--- src/rtl/df_addr_seq.sv ---
// Address sequencer: emits base..base+len-1 (mod 2^ADDR_W) for reps+1 passes
// over a valid/ready handshake, then pulses done for one cycle.
module df_addr_seq #(
  parameter int ADDR_W = 3,
  parameter int LEN_W  = 4,
  parameter int REP_W  = 4
) (
  input  logic              clk,
  input  logic              reset,
  input  logic              start,
  input  logic              clr,
  input  logic [LEN_W-1:0]  len,
  input  logic [ADDR_W-1:0] base,
  input  logic [REP_W-1:0]  reps,
  input  logic              out_ready,
  output logic [ADDR_W-1:0] addr,
  output logic              addr_vld,
  output logic              last,
  output logic              rep_last,
  output logic              busy,
  output logic              done
);

  typedef enum logic [1:0] {IDLE, RUN, DONE} state_t;

  state_t             state, state_d;
  logic [LEN_W-1:0]   idx, idx_d, idx_inc;
  logic [REP_W-1:0]   rep_cnt, rep_cnt_d, rep_inc;
  logic [LEN_W-1:0]   len_q, len_d;
  logic [ADDR_W-1:0]  base_q, base_d;
  logic [REP_W-1:0]   reps_q, reps_d;
  logic [ADDR_W-1:0]  addr_d;
  logic               addr_vld_d, last_d, rep_last_d, busy_d, done_d;

  always_comb begin
    state_d    = state;
    idx_d      = idx;
    rep_cnt_d  = rep_cnt;
    len_d      = len_q;
    base_d     = base_q;
    reps_d     = reps_q;
    addr_d     = addr;
    addr_vld_d = 1'b0;
    last_d     = 1'b0;
    rep_last_d = 1'b0;
    busy_d     = 1'b0;
    done_d     = 1'b0;
    idx_inc    = idx + 1'b1;
    rep_inc    = rep_cnt + 1'b1;

    if (clr) begin
      state_d = IDLE;
    end else begin
      case (state)
        IDLE: begin
          if (start && (len != '0)) begin
            state_d    = RUN;
            len_d      = len;
            base_d     = base;
            reps_d     = reps;
            idx_d      = '0;
            rep_cnt_d  = '0;
            addr_d     = base;
            addr_vld_d = 1'b1;
            busy_d     = 1'b1;
            last_d     = (len == LEN_W'(1));
            rep_last_d = (reps == '0);
          end else if (start) begin
            state_d = DONE;
            done_d  = 1'b1;
          end
        end
        RUN: begin
          addr_vld_d = 1'b1;
          busy_d     = 1'b1;
          last_d     = last;
          rep_last_d = rep_last;
          if (out_ready) begin
            if (last && rep_last) begin
              state_d    = DONE;
              done_d     = 1'b1;
              addr_vld_d = 1'b0;
              busy_d     = 1'b0;
              last_d     = 1'b0;
              rep_last_d = 1'b0;
            end else if (last) begin
              // Next pass restarts at base with no bubble.
              idx_d      = '0;
              rep_cnt_d  = rep_inc;
              addr_d     = base_q;
              last_d     = (len_q == LEN_W'(1));
              rep_last_d = (rep_inc == reps_q);
            end else begin
              idx_d      = idx_inc;
              addr_d     = base_q + idx_inc[ADDR_W-1:0];
              last_d     = (idx_inc == len_q - LEN_W'(1));
            end
          end
        end
        DONE: state_d = IDLE;
        default: state_d = IDLE;
      endcase
    end
  end

  always_ff @(posedge clk) begin
    if (reset) begin
      state    <= IDLE;
      idx      <= '0;
      rep_cnt  <= '0;
      addr     <= '0;
      addr_vld <= 1'b0;
      last     <= 1'b0;
      rep_last <= 1'b0;
      busy     <= 1'b0;
      done     <= 1'b0;
    end else begin
      state    <= state_d;
      idx      <= idx_d;
      rep_cnt  <= rep_cnt_d;
      addr     <= addr_d;
      addr_vld <= addr_vld_d;
      last     <= last_d;
      rep_last <= rep_last_d;
      busy     <= busy_d;
      done     <= done_d;
    end
  end

  // Sequence parameters are held from the accepted start until the next one.
  always_ff @(posedge clk) begin
    len_q  <= len_d;
    base_q <= base_d;
    reps_q <= reps_d;
  end

endmodule

--- config.mk ---
export PLATFORM = ihp-sg13g2
export DESIGN_NAME = df_addr_seq
export DESIGN_NICKNAME = d
export VERILOG_FILES = /design/src/rtl/df_addr_seq.sv
export SDC_FILE = /design/constraint.sdc
export NUM_CORES = 1
export LEC_CHECK = 0
export ABC_AREA = 1
export BUFFER_PORTS_ARGS = -buffer_cell sg13g2_buf_2
export CAP_MARGIN = 20
export CORE_MARGIN = 35
export CORE_UTILIZATION = 60
export CTS_BUF_LIST = sg13g2_buf_8
export DETAILED_ROUTE_END_ITERATION = 8
export GPL_TIMING_DRIVEN = 0
export PLACE_DENSITY = 0.84
export SYNTH_ARGS = -nofsm -noshare
export SYNTH_HDL_FRONTEND = slang
export SYNTH_SLANG_ARGS = --single-unit
--- constraint.sdc ---
create_clock -name clk -period 1.49 [get_ports clk]
set_input_delay 0.0745 -clock clk [delete_from_list [all_inputs] [get_ports clk]]
set_output_delay 0.0745 -clock clk [all_outputs]
set_load 0.05 [all_outputs]
--- ihp-sg13g2_excerpts/config.mk ---
# Excerpt of ihp-sg13g2/config.mk
# A value set with ?= is a default, which the design's own settings replace.
export DONT_USE_CELLS += \
sg13g2_lgcp_1 \
sg13g2_sighold \
sg13g2_slgcp_1 \
sg13g2_dfrbp_2
export IO_PLACER_V ?= Metal2
export IO_PLACER_H ?= Metal3
export MIN_ROUTING_LAYER    ?= Metal2
export MAX_ROUTING_LAYER    ?= Metal5
--- ihp-sg13g2_excerpts/tech.lef ---
# Excerpt of ihp-sg13g2/lef/sg13g2_tech.lef
LAYER Metal1
  TYPE ROUTING ;
  DIRECTION HORIZONTAL ;
  PITCH 0.42 ;
  WIDTH 0.16 ;
END Metal1
LAYER Metal2
  TYPE ROUTING ;
  DIRECTION VERTICAL ;
  PITCH 0.48 ;
  WIDTH 0.20 ;
END Metal2
LAYER Metal3
  TYPE ROUTING ;
  DIRECTION HORIZONTAL ;
  PITCH 0.42 ;
  WIDTH 0.20 ;
END Metal3
LAYER Metal4
  TYPE ROUTING ;
  DIRECTION VERTICAL ;
  PITCH 0.48 ;
  WIDTH 0.20 ;
END Metal4
LAYER Metal5
  TYPE ROUTING ;
  DIRECTION HORIZONTAL ;
  PITCH 0.42 ;
  WIDTH 0.20 ;
END Metal5
# Excerpt of ihp-sg13g2/lef/sg13g2_stdcell.lef
SITE CoreSite
  CLASS CORE ;
  SIZE 0.48 BY 3.78 ;
END CoreSite
--- ihp-sg13g2_excerpts/setRC.tcl ---
# Excerpt of ihp-sg13g2/setRC.tcl
# Resistance in kohm and capacitance in pF, per um of wire. Final timing uses extracted values instead.
set_layer_rc -layer Metal2 -resistance 2.53519E-03 -capacitance 1.69121E-04
set_layer_rc -layer Metal3 -resistance 1.54329E-03 -capacitance 1.82832E-04
set_layer_rc -layer Metal4 -resistance 6.31424E-04 -capacitance 1.66454E-04
set_layer_rc -layer Metal5 -resistance 6.84051E-04 -capacitance 8.57431E-05
set_wire_rc -signal -resistance 2.07259E-03 -capacitance 1.73072E-04
set_wire_rc -clock -resistance 2.48603E-03 -capacitance 1.44812E-04
--- ihp-sg13g2_excerpts/cells.lib ---
/* Excerpt of the cell library that the flow read, with its values unchanged. Cells: for some kinds
   of gate, the type with the most instances after synthesis of run 1. It also covers part of the
   worst setup path after synthesis of run 1. Some of that path's arcs have their delay table, with
   only the index points near the path's slews and loads. Of an arc's conditions, only those that
   set its delay on the path are kept. Further tables are examples, with their first few index
   points only. Everything else is left out. */
/* ihp-sg13g2/lib/sg13g2_stdcell_typ_1p20V_25C.lib */
library (sg13g2_stdcell_typ_1p20V_25C) {
  delay_model : table_lookup;
  capacitive_load_unit (1,pf);
  leakage_power_unit : "1pW";
  time_unit : "1ns";
  voltage_unit : "1V";
  input_threshold_pct_fall : 50;
  input_threshold_pct_rise : 50;
  nom_temperature : 25;
  nom_voltage : 1.2;
  output_threshold_pct_fall : 50;
  output_threshold_pct_rise : 50;
  slew_lower_threshold_pct_fall : 20;
  slew_lower_threshold_pct_rise : 20;
  slew_upper_threshold_pct_fall : 80;
  slew_upper_threshold_pct_rise : 80;
  operating_conditions (sg13g2_stdcell_typ_1p20V_25C) {
    process : 1;
    temperature : 25;
    voltage : 1.2;
  }
  lu_table_template (TIMING_DELAY_7x7ds1) {
    variable_1 : input_net_transition;
    variable_2 : total_output_net_capacitance;
  }
  power_lut_template (passive_POWER_7x1ds1) {
    variable_1 : input_transition_time;
  }
  cell (sg13g2_a21oi_1) {
    area : 9.072;
    cell_leakage_power : 114.477;
    pin (Y) {
      direction : "output";
      function : "!((A1*A2)+B1)";
      timing () {
        related_pin : "B1";
        timing_sense : negative_unate;
        timing_type : combinational;
        when : "(A1 * !A2)";
        cell_fall (TIMING_DELAY_7x7ds1) {
          index_1 ("0.0186, 0.0966");
          index_2 ("0.001, 0.0234, 0.039");
          values ( \
            "0.0222611, 0.0743531, 0.10908", \
            "0.0440485, 0.120523, 0.158282" \
          );
        }
      }
    }
    pin (A1) {
      direction : "input";
      capacitance : 0.00301392;
    }
    pin (A2) {
      direction : "input";
      capacitance : 0.00304949;
    }
    pin (B1) {
      direction : "input";
      capacitance : 0.00287829;
    }
  }
  cell (sg13g2_dfrbpq_1) {
    area : 48.9888;
    cell_leakage_power : 510.516;
    pin (Q) {
      direction : "output";
      function : "IQ";
      timing () {
        related_pin : "CLK";
        timing_sense : non_unate;
        timing_type : rising_edge;
        cell_fall (TIMING_DELAY_7x7ds1) {
          index_1 ("0.0186, 0.0966");
          index_2 ("0.039, 0.0648");
          values ( \
            "0.243731, 0.300859", \
            "0.281603, 0.338701" \
          );
        }
      }
    }
    pin (CLK) {
      direction : "input";
      capacitance : 0.00276968;
      internal_power () {
        rise_power (passive_POWER_7x1ds1) {
          index_1 ("0.0186, 0.0966, 0.174");
          values ( \
            "0.0110468, 0.0106605, 0.0106869" \
          );
        }
      }
    }
    pin (D) {
      direction : "input";
      capacitance : 0.00141962;
    }
    pin (RESET_B) {
      direction : "input";
      capacitance : 0.00508666;
    }
    ff (IQ,IQN) {
      clear : "RESET_B'";
      clocked_on : "CLK";
      next_state : "D";
    }
  }
  cell (sg13g2_inv_1) {
    area : 5.4432;
    cell_leakage_power : 63.0032;
    pin (Y) {
      direction : "output";
      function : "!(A)";
    }
    pin (A) {
      direction : "input";
      capacitance : 0.00286745;
    }
  }
  cell (sg13g2_nand2_1) {
    area : 7.2576;
    cell_leakage_power : 81.2456;
    pin (Y) {
      direction : "output";
      function : "!(A*B)";
    }
    pin (A) {
      direction : "input";
      capacitance : 0.00288593;
    }
    pin (B) {
      direction : "input";
      capacitance : 0.00297812;
    }
  }
  cell (sg13g2_nand2_2) {
    area : 10.8864;
    pin (Y) {
      direction : "output";
      function : "!(A*B)";
      timing () {
        related_pin : "A";
        timing_sense : negative_unate;
        timing_type : combinational;
        cell_fall (TIMING_DELAY_7x7ds1) {
          index_1 ("0.0966, 0.174");
          index_2 ("0.001, 0.0468, 0.078");
          values ( \
            "0.0486642, 0.169885, 0.237191", \
            "0.0604594, 0.205843, 0.277278" \
          );
        }
      }
    }
    pin (A) {
      direction : "input";
      capacitance : 0.00559162;
    }
    pin (B) {
      direction : "input";
      capacitance : 0.00571313;
    }
  }
  cell (sg13g2_nor2_1) {
    area : 7.2576;
    cell_leakage_power : 82.9235;
    pin (Y) {
      direction : "output";
      function : "!(A+B)";
      timing () {
        related_pin : "A";
        timing_sense : negative_unate;
        timing_type : combinational;
        cell_fall (TIMING_DELAY_7x7ds1) {
          index_1 ("0.0186, 0.0966, 0.174");
          index_2 ("0.001, 0.0234");
          values ( \
            "0.025147, 0.0766595", \
            "0.0514367, 0.123247", \
            "0.0665129, 0.158645" \
          );
        }
      }
    }
    pin (A) {
      direction : "input";
      capacitance : 0.00304068;
    }
    pin (B) {
      direction : "input";
      capacitance : 0.00291906;
    }
  }
}
# [Word-level counts from Yosys, hierarchy flattened]
# Index checks and enable logic that the tools add are counted.
[classes] eq_ne=12 add_sub_neg=4 bitwise=1 muxes=38 reduce_logical=12
[ops] op="4-bit 2-to-1 mux" n=7
[ops] op="4-bit case mux with 2 select lines" n=2
[ops] op="1-bit 2-to-1 mux" n=15
[ops] op="3-bit 2-to-1 mux" n=4
[ops] op="2-bit != test (second input constant)" n=5
[ops] op="4-bit by 1-bit adder with 4-bit output (second input constant)" n=2
[ops] op="4-bit by 1-bit equality test with 1-bit output (second input constant)" n=2
[ops] op="4-bit equality test" n=2
[ops] op="2-bit 2-to-1 mux" n=4
[ops] op="1-bit case mux with 2 select lines" n=4
[ops] op="3-bit != test (second input constant)" n=2
[ops] op="3-bit case mux with 2 select lines" n=1
[ops] op="3-bit AND reduction" n=2
[ops] op="6-bit AND reduction" n=1
[ops] op="5-bit AND reduction" n=1
[ops] op="4-bit zero test" n=1
[ops] op="2-bit case mux with 2 select lines" n=1
[ops] op="4-bit nonzero test" n=1
[ops] op="4-bit by 1-bit subtractor with 4-bit output (second input constant)" n=1
[ops] op="3-bit adder" n=1
[ops] op="2-bit by 1-bit equality test with 1-bit output (second input constant)" n=1
[ops] op="1-bit logical AND" n=2
[ops] op="2-bit zero test" n=1
[ops] op="2-bit AND reduction" n=1
[ops] op="other kinds (3)" n=3
[totals] elab_cells=78 out_inout_bits=8 inputBits=16 ff_bits=28

# [Depth between registers and ports, before layout]
# Gate-level depths: netlist of run 1.
[logic_depth] ltp_word=6 ltp_mapped=11

# [Worst setup path after synthesis of run 1]
# OpenSTA, ideal clock, no wires.
[synth_path] path_type="register -> register" from="register last" to="register rep_cnt[0]" setup_ns=0.122 path_stages_with_launch=11 t_required_ns=1.368 arrival_ns=1.008 slack_ns=0.360 n_path_buf=1 period_less_slack_ns=1.130 path_cell_list="dfrbpq_1 buf_4 nand2_1 nor2_1 nor4_2 nand2_2 nor2_2 inv_4 nor3_2 a21oi_1 nor2_1"
[synth_between] elab_chain_len=3 elab_cells_between_ends=4 cone_classes="eq/ne: 2; reduce/logical: 2"
[synth_lines] item="start: declaration" line="18" rtl="output logic last,"
[synth_lines] item="start signal: assignment" line="123" rtl="last <= last_d;"
[synth_lines] item="1-bit logical AND" line="79" rtl="if (last && rep_last) begin"
[synth_lines] item="2-bit != test (no source line)"
[synth_lines] item="6-bit AND reduction (no source line) (*)"
[synth_lines] item="end signal: assignment" line="120" rtl="rep_cnt <= rep_cnt_d;"
[synth_lines] item="end: declaration" line="28" rtl="logic [REP_W-1:0] rep_cnt, rep_cnt_d, rep_inc;"
# Mark *: on every way between the ends. The rest lies on a longest branch, timed or not.
# A chain may end at the register's enable or synchronous reset.

# [Worst setup path after layout of run 1]
[layout_path] from="register state[1]" to="register idx[3]"
[layout_between] elab_chain_len=3 elab_cells_between_ends=8 cone_classes="eq/ne: 4; mux: 1; reduce/logical: 3"
[layout_lines] item="start: declaration" line="26" rtl="state_t state, state_d;"
[layout_lines] item="start signal: assignment" line="118" rtl="state <= state_d;"
[layout_lines] item="2-bit by 1-bit equality test with 1-bit output or 2-bit zero test (tied branches)" line="54" rtl="case (state)"
[layout_lines] item="2-bit != test (no source line) or 2-bit nonzero test (tied branches)"
[layout_lines] item="5-bit AND reduction (no source line)"
[layout_lines] item="end signal: assignment" line="119" rtl="idx <= idx_d;"
[layout_lines] item="end: declaration" line="27" rtl="logic [LEN_W-1:0] idx, idx_d, idx_inc;"
# Several ways; a longest one is shown, not always the timed one.

# [The excerpt's cells in the synthesized netlist of run 1]
[synth_cell_usage] cell="dfrbpq_1" n=28 area_um2=1371.7
[synth_cell_usage] cell="nor2_1" n=26 area_um2=188.7
[synth_cell_usage] cell="inv_1" n=21 area_um2=114.3
[synth_cell_usage] cell="a21oi_1" n=20 area_um2=181.4
[synth_cell_usage] cell="nand2_1" n=20 area_um2=145.2
[synth_cell_usage] cell="nand2_2" n=3 area_um2=32.7
[synth_cell_usage] cell="other types (22)" n=76 area_um2=899.9
[synth_cell_usage] cell="all cells" n=194 area_um2=2933.8

# [Cell delays on the worst setup path before layout of run 1]
# OpenSTA, ideal clock, no wires.
[synth_path_start] path_type="register -> register" launch_clock_arrival_ns=0.0000
[synth_path_arcs] cell="dfrbpq_1" arc="CLK to Q" edge_in_out="rise to fall" input_slew_ns=0.0000 fanout=2 load_cap_pF=0.0536 cell_delay_ns=0.2669
[synth_path_arcs] cell="buf_4" arc="A to X" edge_in_out="fall to fall" input_slew_ns=0.1684 fanout=10 load_cap_pF=0.0297 cell_delay_ns=0.1436
[synth_path_arcs] cell="nand2_1" arc="A to Y" edge_in_out="fall to rise" input_slew_ns=0.0425 fanout=2 load_cap_pF=0.0061 cell_delay_ns=0.0453
[synth_path_arcs] cell="nor2_1" arc="A to Y" edge_in_out="rise to fall" input_slew_ns=0.0671 fanout=1 load_cap_pF=0.0054 cell_delay_ns=0.0540
[synth_path_arcs] cell="nor4_2" arc="D to Y" edge_in_out="fall to rise" input_slew_ns=0.0366 fanout=1 load_cap_pF=0.0057 cell_delay_ns=0.0963
[synth_path_arcs] cell="nand2_2" arc="A to Y" edge_in_out="rise to fall" input_slew_ns=0.1131 fanout=5 load_cap_pF=0.0167 cell_delay_ns=0.0946
[synth_path_arcs] cell="nor2_2" arc="B to Y" edge_in_out="fall to rise" input_slew_ns=0.0755 fanout=3 load_cap_pF=0.0179 cell_delay_ns=0.1048
[synth_path_arcs] cell="inv_4" arc="A to Y" edge_in_out="rise to fall" input_slew_ns=0.0975 fanout=6 load_cap_pF=0.0251 cell_delay_ns=0.0545
[synth_path_arcs] cell="nor3_2" arc="C to Y" edge_in_out="fall to rise" input_slew_ns=0.0383 fanout=1 load_cap_pF=0.0030 cell_delay_ns=0.0610
[synth_path_arcs] cell="a21oi_1" arc="B1 to Y" edge_in_out="rise to fall" input_slew_ns=0.0591 fanout=1 load_cap_pF=0.0028 cell_delay_ns=0.0389
[synth_path_arcs] cell="nor2_1" arc="B to Y" edge_in_out="fall to rise" input_slew_ns=0.0542 fanout=1 load_cap_pF=0.0014 cell_delay_ns=0.0484
[synth_capture] arrival_ns=1.0082 t_required_ns=1.3684 slack_ns=0.3602

==> impl_metrics.yaml, run 1 <==
run_status:
  status: "complete, no violations"
clock_network:
  clk_latency_ns: 0.14
  number_of_buffers_inserted_by_hold_repair_at_cts: 0
  clkTransAtPathRegs_ns: 0.03
  cts_buffers: 5
  cts_tree: "done"
  clock_tree.htree_level_count: 2
  clk_root_buffer_cell: "sg13g2_buf_8"
  cts_buffer_depth: 2
  tritoncts_num_sinks: 28
floorplanning:
  num_io_pins: 24
  start_util_pct: 65.6
  floorplan.rows: 17
  core_area_mm2: 0.00447
  die_height_um: 140
  floorplan.die.width_um: 140
  taps: 0
  die_area_mm2: 0.0196
synth:
  ys_seq_area_share_pct: 46.8
  synth.lib_cells_used.distinct: 28
  mapped_cells: 194
  ys_warn_count: 1
  yosys_register_bits: 28
  syn-cell-area_mm2: 0.00293
  avgSynthCellArea_um2: 15.1
  synth_top_flop_cell: "sg13g2_dfrbpq_1"
power:
  power.leakage_nw: 83.2
  power.total_w: 0.00189
  p_per_area_mw_per_mm2: 536
  max-vdd-ir-drop_v: 0.00522
flow_run:
  max_cap_viols: 0
route:
  drt_iter0_markers: 99
  drt-total-wl_um: 5810
  drt-wirelength-per-cell_um: 22.5
  routed.top_layer: "Metal4"
  drt_pass1_iterations: 4
  metal3WireLength_um: 2140
  drt_drc_violations_left: 0
  avgViaCountPerCell: 5.74
  drt-metal2-wl_um: 3260
  route.metal4.wl_um: 417
  final_antenna_net_count: 0
  detailroute.via_count: 1481
setup_path:
  criticalPathCategory: "reg2reg"
  kind_of_launch_point_of_the_worst_setup_path: "flip-flop"
  timing.critical_path.fanout_max: 8
  reg2reg_setup_slack_ns: 0.07
  worst_setup_path_end_kind: "flip-flop"
  cp_data_required_time_ns: 1.51
  critPathArrivalTime_ns: 1.44
sta:
  min_period_ns: 1.42
  timing.final.hold_violations: 0
  slew-limit-headroom_pct: 90.5
  clock_skew_ns: 0.00115
  setup_violations: 0
  fmax_mhz: 706
  timing_max_transition_violations_final: 0
  period_share_pct: 95.1
  finalWorstSetupSlack_ns: 0.0730
  worst_slew_pin_slew_ns: 0.238
  number_of_max_fanout_violations_in_the_final_report: 0
placement:
  detailedPlacementHpwl_um: 4630
  dp_cells: 250
  port_buffers: 23
  preCtsSetupSlack_ns: -0.0151
  gp_congestion: 0.479
  place_area_mm2: 0.00338
final_layout:
  layout-drive-gt1-share_pct: 18.6
  n_antenna_cell: 0
  layout.cells.most_common_list: "28 x sg13g2_dfrbpq_1, 28 x sg13g2_tiehi, 26 x sg13g2_buf_2"
  sequential_cell_area_mm2: 0.00137
  fin_nets: 276
  finalNonFillerCells: 258
  num-fill-cells: 182
  multi_input_logic_area_mm2: 0.00129
  post-route-cell-area_mm2: 0.00353
  synthToLayoutAreaGrowth_pct: 20.3
global_routing:
  global_route_wire_length_before_repair_um: 8770
  antenna_violations_before_repair: 0
  grt_start_max_net_pins: 9
  first_global_vias: 1357
  grt.total_usage_pct: 3.97
  grt_remaining_overflow: 0
min_path:
  min-delay-path-class: "in2reg"
==> sequential cells by signal (all words and copies together), names as in the netlist <==
| name | flops |
|---|---|
| busy | 1 |
| rep_cnt | 4 |
| rep_last | 1 |
| done | 1 |
| len_q | 4 |
| state | 2 |
| addr | 3 |
| last | 1 |
| base_q | 3 |
| idx | 4 |
| reps_q | 4 |
==> worst max-delay path, cell delays in order (launching register included) <==
cell	delay (ns)
sg13g2_dfrbpq_1	0.24
sg13g2_inv_2	0.05
sg13g2_nand2_2	0.04
sg13g2_buf_8	0.07
sg13g2_buf_2	0.13
sg13g2_nor2_1	0.07
sg13g2_nor4_2	0.11
sg13g2_nand2_2	0.13
sg13g2_inv_1	0.08
sg13g2_buf_4	0.11
sg13g2_buf_2	0.12
sg13g2_o21ai_1	0.09
sg13g2_nor2_1	0.07
==> metal layers <==
metal / GRT usage [%] / vias up
Metal1: - / 756
Metal2: 10.7 / 661
Metal3: 5.59 / 64
Metal4: 0.181 / 0
Metal5: 0 / -
==> synthesized netlist by cell type (all sizes together), types with 3 or more instances <==
| cell type | number | area share [%] |
|---|---|---|
| nand3 | 6 | 1.9 |
| buf | 7 | 4.5 |
| xnor2 | 10 | 4.9 |
| nor3 | 6 | 2.4 |
| mux2 | 3 | 1.9 |
| nand2 | 23 | 6.1 |
| a21oi | 20 | 6.2 |
| dfrbpq | 28 | 47 |
| inv | 24 | 4.8 |
| o21ai | 18 | 5.6 |
| nor2 | 27 | 6.8 |
| nor2b | 4 | 1.2 |
| xor2 | 3 | 1.5 |
| nand2b | 3 | 0.93 |
| nor4 | 6 | 2.6 |
==> kinds of logic (layout without fill, tap and decap cells) <==
family          count (synthesis)  count (layout)  synth area share, %
xor+xnor                       13              13                 6.43
mux                             3               3                 1.86
other cells                     1              28                0.247
flops                          28              28                 46.8
buf+inv                        31              68                 9.21
simple gates                   77              77                 22.5
compound gates                 41              41                 13.0
==> power by group <==
group | total (W) | switching (W) | internal [W]
clock network | 0.000420 | 0.000172 | 0.000248
registers | 0.00115 | 0.0000380 | 0.00112
logic | 0.000319 | 0.000185 | 0.000134
==> layout make-up <==
cell class,count,share of cell area [%]
Sequential cell,28,38.8
Multi-Input combinational cell,134,36.5
Timing Repair Buffer,32,7.91
Tie cell,28,5.76
Inverter,24,3.96
Buffer,7,3.70
Clock buffer,5,3.34
==> worst paths after layout <==
check | start | end | depth (start not counted)
setup / recovery | state[1] | idx[3] | 12
hold / removal | reps[1] | reps_q[1] | 3
setup reg to reg | state[1] | idx[3] | 12
hold reg to reg | reps_q[1] | reps_q[1] | 2
==> repair_timing <==
action / CTS / global route
pin swaps: 0 / 1
gates cloned: 0 / 0
setup endpoints to repair: 8 / 11
resized for setup: 2 / 2
setup buffers: 0 / 3
==> per-stage QoR <==
stage	hold slack (ns)	utilization, %	setup TNS, ns
finish	0.114	78.9	0
global route	0.116	78.9	-0.0250
CTS	0.106	78.4	0
detailed placement	0.261	75.6	-0.0462
global placement	0.257	74.6	0
floorplan	0.127	-	0
Note: power is estimated with default switching activity, not from simulation.
==> inputs of run 2 (changes only) <==
ABC_AREA = 0   (was 1)
CORE_MARGIN = unset   (was 35)
==> impl_metrics.yaml, run 2 <==
sta:
  min_period_ns: 1.40
  timing_max_transition_violations_final: 0
  setup_violations: 0
  number_of_max_fanout_violations_in_the_final_report: 0
  period_share_pct: 94.2
  grt_setup_unrepaired: "yes"
  finalWorstSetupSlack_ns: 0.0863
  clock_skew_ns: 0.00194
  whs_ns: 0.0945
  worst_slew_pin_slew_ns: 0.330
  slew-limit-headroom_pct: 86.8
  timing.final.hold_violations: 0
  fmax_mhz: 712
  setup_total_negative_slack_ns: 0
power:
  p_per_area_mw_per_mm2: 498
  max-vdd-ir-drop_v: 0.00382
  power.leakage_nw: 91.8
clock_network:
  cts_tree: "done"
  tritoncts_num_sinks: 28
  clock_tree.htree_level_count: 2
  clk_latency_ns: 0.14
  cts_buffer_depth: 2
  post-cts-setup-buffers: 0
  clk_root_buffer_cell: "sg13g2_buf_8"
  cts_buffers: 5
  number_of_buffers_inserted_by_hold_repair_at_cts: 0
  clkTransAtPathRegs_ns: 0.03
flow_run:
  max_cap_viols: 0
floorplanning:
  floorplan.rows: 18
  num_io_pins: 24
  taps: 0
  core_area_mm2: 0.00480
  die_area_mm2: 0.0112
  floorplan.die.width_um: 106
  start_util_pct: 62.9
  die_height_um: 106
min_path:
  min-delay-path-class: "in2reg"
global_routing:
  antenna_violations_before_repair: 0
  grt.total_usage_pct: 7.79
  globalRoute.busiestLayer: "Metal2"
  grt_start_max_net_pins: 9
  first_global_vias: 1501
  grt.metal4_usage_pct: 0.701
  grt.metal3_usage_pct: 9.96
  global_route_wire_length_before_repair_um: 9540
  grt_use_metal2_pct: 22.2
  grt_remaining_overflow: 0
synth:
  ys_seq_area_share_pct: 45.4
  yosysMostFrequentCell: "sg13g2_dfrbpq_1"
  syn-cell-area_mm2: 0.00302
  avgSynthCellArea_um2: 16.2
  synth_top_area_share_pct: 45.4
  post_synth_most_frequent_cells: "28 x sg13g2_dfrbpq_1, 16 x sg13g2_a21oi_1, 13 x sg13g2_mux2_1, 13 x sg13g2_o21ai_1"
  yosys_register_bits: 28
  synth.lib_cells_used.distinct: 31
  netlist.top_cell.by_area: "sg13g2_dfrbpq_1"
  synth_top_flop_cell: "sg13g2_dfrbpq_1"
  mapped_cells: 187
  synth.area.top_cells: "sg13g2_dfrbpq_1 45%, sg13g2_mux2_1 7.8%, sg13g2_xnor2_1 5.3%"
  ys_warn_count: 1
final_layout:
  synthToLayoutAreaGrowth_pct: 19.5
  layout.cells.most_common_list: "28 x sg13g2_dfrbpq_1, 28 x sg13g2_tiehi, 27 x sg13g2_buf_2"
  layout-drive-gt1-share_pct: 14.8
  sequential_cell_area_mm2: 0.00137
  multi_input_logic_area_mm2: 0.00154
  num-fill-cells: 233
  fin_nets: 268
  n_antenna_cell: 0
route:
  metal3WireLength_um: 2060
  drt_pass1_iterations: 4
  drt-total-wl_um: 5650
  final_antenna_net_count: 0
  drt-wirelength-per-cell_um: 22.6
  avgViaCountPerCell: 6.00
  drt_iter0_markers: 127
  detailroute.via_count: 1499
  drt_drc_violations_left: 0
  drt-metal2-wl_um: 3250
  route.metal4.wl_um: 344
setup_path:
  criticalPathCategory: "reg2reg"
  kind_of_launch_point_of_the_worst_setup_path: "flip-flop"
  timing.critical_path.fanout_max: 8
  cp_data_required_time_ns: 1.50
  critPathArrivalTime_ns: 1.41
  worst_setup_path_end_kind: "flip-flop"
run_status:
  status: "complete, no violations"
placement:
  gp_congestion: 0.451
  detailedPlacementHpwl_um: 4570
  preCtsSetupSlack_ns: -0.0177
  port_buffers: 23
[run 2: cell count changes in the layout (fill, tap and decap cells not counted), sizes merged, moves of 4 or more]
cell,delta
mux2,+10
o21ai,-5
inv,-18
nand2b,+8
and2,+4
a21oi,-4
nand4,+6
nor3,+6
nand2,-11
nor2,-15
nand3,+4
[run 2: routing by layer]
layer | share of wire [%] | up-vias
Metal4 | 6.1 | 0
Metal5 | 0 | -
Metal1 | - | 785
Metal2 | 57 | 659
Metal3 | 36 | 55
[run 2: cells by family after synthesis]
family / Yosys count / share of synthesized area, %
buffers and inverters: 13 / 3.42
muxes: 13 / 7.81
AOI/OAI and AO/OA: 32 / 9.97
other: 1 / 0.240
xor gates and xnor gates: 13 / 6.25
DFF: 28 / 45.4
and+or+nand+nor: 87 / 26.9
[run 2: power by group]
group | internal (W) | total (W) | switching [W]
clock network | 0.000248 | 0.000409 | 0.000162
registers | 0.00110 | 0.00115 | 0.0000474
logic | 0.000119 | 0.000236 | 0.000117
total | 0.00147 | 0.00180 | 0.000326
[run 2: area by class of cell]
class / instances / share of cell area [%]
Clock buffer: 5 / 3.27
Timing Repair Buffer: 31 / 7.49
Buffer: 7 / 1.96
Multi-Input combinational cell: 145 / 42.7
Tie cell: 28 / 5.63
Inverter: 6 / 0.905
Sequential cell: 28 / 38.0
[run 2: worst paths after layout]
| kind | end | start | slack (ns) | cells after the start |
|---|---|---|---|---|
| worst min-delay path | done | reset | 0.09 | 2 |
| worst max-delay path | addr[2] | state[0] | 0.09 | 9 |
| worst max register to register | addr[2] | state[0] | 0.09 | 9 |
| worst min register to register | addr[2] | addr[2] | 0.31 | 2 |
[run 2: metrics by stage]
step | util, % | std cells | power [W] | cell area (um2)
floorplan | - | 214 | 0.00132 | 3220
global route | 75.2 | 250 | 0.00186 | 3610
CTS | 75.1 | 250 | 0.00180 | 3610
global placement | 71.4 | 237 | 0.00137 | 3430
finish | 75.2 | 250 | 0.00180 | 3610
detailed placement | 72.6 | 245 | 0.00139 | 3480
[run 2: worst max-delay path: stages (launching register included)]
cell,delay (ns)
sg13g2_dfrbpq_1,0.18
sg13g2_buf_8,0.08
sg13g2_buf_1,0.12
sg13g2_nand2b_2,0.15
sg13g2_or4_1,0.16
sg13g2_buf_2,0.08
sg13g2_buf_2,0.12
sg13g2_nand2_2,0.09
sg13g2_nand4_1,0.16
sg13g2_o21ai_1,0.12
[run 2: timing repair]
| action | in CTS | in global routing |
|---|---|---|
| endpoints found under the setup margin | 1 | 4 |
| gates resized for setup | 1 | 2 |
| pin swaps | 0 | 0 |
==> inputs of run 3 (changes only) <==
TNS_END_PERCENT = 50   (was unset)
clock period = 1.74 ns   (was 1.49 ns; I/O delays follow)
==> impl_metrics.yaml, run 3 (synthesis gave the netlist of run 2 again) <==
run_status:
  status: "complete, no violations"
floorplanning:
  start_util_pct: 62.9
  floorplan.die.width_um: 106
  die_height_um: 106
  core_area_mm2: 0.00480
  num_io_pins: 24
  taps: 0
  floorplan.rows: 18
  die_area_mm2: 0.0112
sta:
  setup_total_negative_slack_ns: 0
  clock_skew_ns: 0.00184
  setup_violations: 0
  whs_ns: 0.107
  slew-limit-headroom_pct: 87.1
  timing_max_transition_violations_final: 0
  fmax_mhz: 653
  grt_setup_unrepaired: "no"
  worst_slew_pin_slew_ns: 0.324
  period_share_pct: 88.0
  number_of_max_fanout_violations_in_the_final_report: 0
  min_period_ns: 1.53
  timing.final.hold_violations: 0
setup_path:
  setup.worst_path.start: "state[0]"
  timing.critical_path.cells: "buf_8, buf_1, nand2b_2, or4_1, buf_2, buf_1, nand2_1, nand4_1, o21ai_1"
  timing.rr.start: "state[0]"
  crit_path_frequent_cell: "sg13g2_buf_1"
  cp_data_required_time_ns: 1.75
  worst_setup_path_end_kind: "flip-flop"
  critPathArrivalTime_ns: 1.54
  cp_slowest_stage_delay_ns: 0.18
  kind_of_launch_point_of_the_worst_setup_path: "flip-flop"
  worst_path_max_delay_cell: "sg13g2_dfrbpq_1"
  timing.critical_path.fanout_max: 8
  criticalPathCategory: "reg2reg"
global_routing:
  grt.total_usage_pct: 7.79
  global_route_wire_length_before_repair_um: 9540
  first_global_vias: 1501
  grt_start_max_net_pins: 9
  antenna_violations_before_repair: 0
  grt_remaining_overflow: 0
clock_network:
  cts.repair.resized: 0
  clock_tree.htree_level_count: 2
  clkTransAtPathRegs_ns: 0.03
  tritoncts_num_sinks: 28
  cts_buffers: 5
  number_of_buffers_inserted_by_hold_repair_at_cts: 0
  clk_root_buffer_cell: "sg13g2_buf_8"
  clk_latency_ns: 0.14
  cts_buffer_depth: 2
  cts_tree: "done"
  post-cts-setup-buffers: 0
route:
  drt-metal2-wl_um: 3190
  drt_drc_violations_left: 0
  avgViaCountPerCell: 5.97
  detailroute.via_count: 1493
  final_antenna_net_count: 0
  drt-total-wl_um: 5640
  drt-wirelength-per-cell_um: 22.6
  metal3WireLength_um: 2040
  route.metal4.wl_um: 409
  drt_pass1_iterations: 4
  drt_iter0_markers: 156
power:
  p_per_area_mw_per_mm2: 427
  power.leakage_nw: 91.6
  max-vdd-ir-drop_v: 0.00327
placement:
  gp_congestion: 0.451
  detailedPlacementHpwl_um: 4570
  port_buffers: 23
final_layout:
  layout.cells.most_common_list: "28 x sg13g2_dfrbpq_1, 28 x sg13g2_tiehi, 25 x sg13g2_buf_2"
  n_antenna_cell: 0
  finish.utilization_pct: 75.0
  synthToLayoutAreaGrowth_pct: 19.2
  fin_nets: 268
  layout-drive-gt1-share_pct: 13.6
min_path:
  timing.hold.worst.start: "reset"
  min-delay-path-class: "in2reg"
flow_run:
  max_cap_viols: 0
==> run 3: cell count changes in the layout (fill, tap and decap cells not counted) <==
cell	before	now
sg13g2_buf_2	27	25
sg13g2_nand2_1	11	12
sg13g2_buf_1	10	12
sg13g2_nand2_2	1	0
==> run 3: final cells by class <==
type	count	area, um2
tie	28	203
sequential	28	1370
buffer	7	70.8
fill	237	1200
clock buffer	5	118
inverter	6	32.7
timing repair buffer	31	267
multi-input combinational	145	1540
==> run 3: power breakdown <==
group          internal (W)  switching (W)
clock              0.000212       0.000138
sequential         0.000945      0.0000401
combinational      0.000101      0.0000995
total               0.00126       0.000278
==> run 3: worst max-delay path, delay by kind of cell, from the launching register on <==
kind | cells | cell delay, ns
compound gates | 1 | 0.13
simple gates | 4 | 0.65
buf+inv | 4 | 0.44
flops | 1 | 0.18
==> run 3: final timing paths <==
path | end | depth (start not counted) | slack (ns)
setup reg to reg | addr[2] | 9 | 0.21
setup / recovery | addr[2] | 9 | 0.21
hold reg to reg | addr[2] | 2 | 0.31
hold / removal | done | 2 | 0.11
==> run 3: per-stage QoR <==
step,setup WS (ns),instance area [um2],std cells,power (W)
after floorplan,0.500,3220,214,0.00113
after global placement,0.399,3430,237,0.00118
after detailed placement,0.232,3480,245,0.00119
after CTS,0.221,3600,250,0.00154
after global routing,0.110,3600,250,0.00159
final,0.210,3600,250,0.00154
==> run 3: metal layers <==
metal / track usage [%] / vias up / share of wire (%)
Metal1: - / 788 / -
Metal2: 22.2 / 644 / 57
Metal3: 9.96 / 61 / 36
Metal4: 0.701 / 0 / 7.3
Metal5: 0 / - / 0
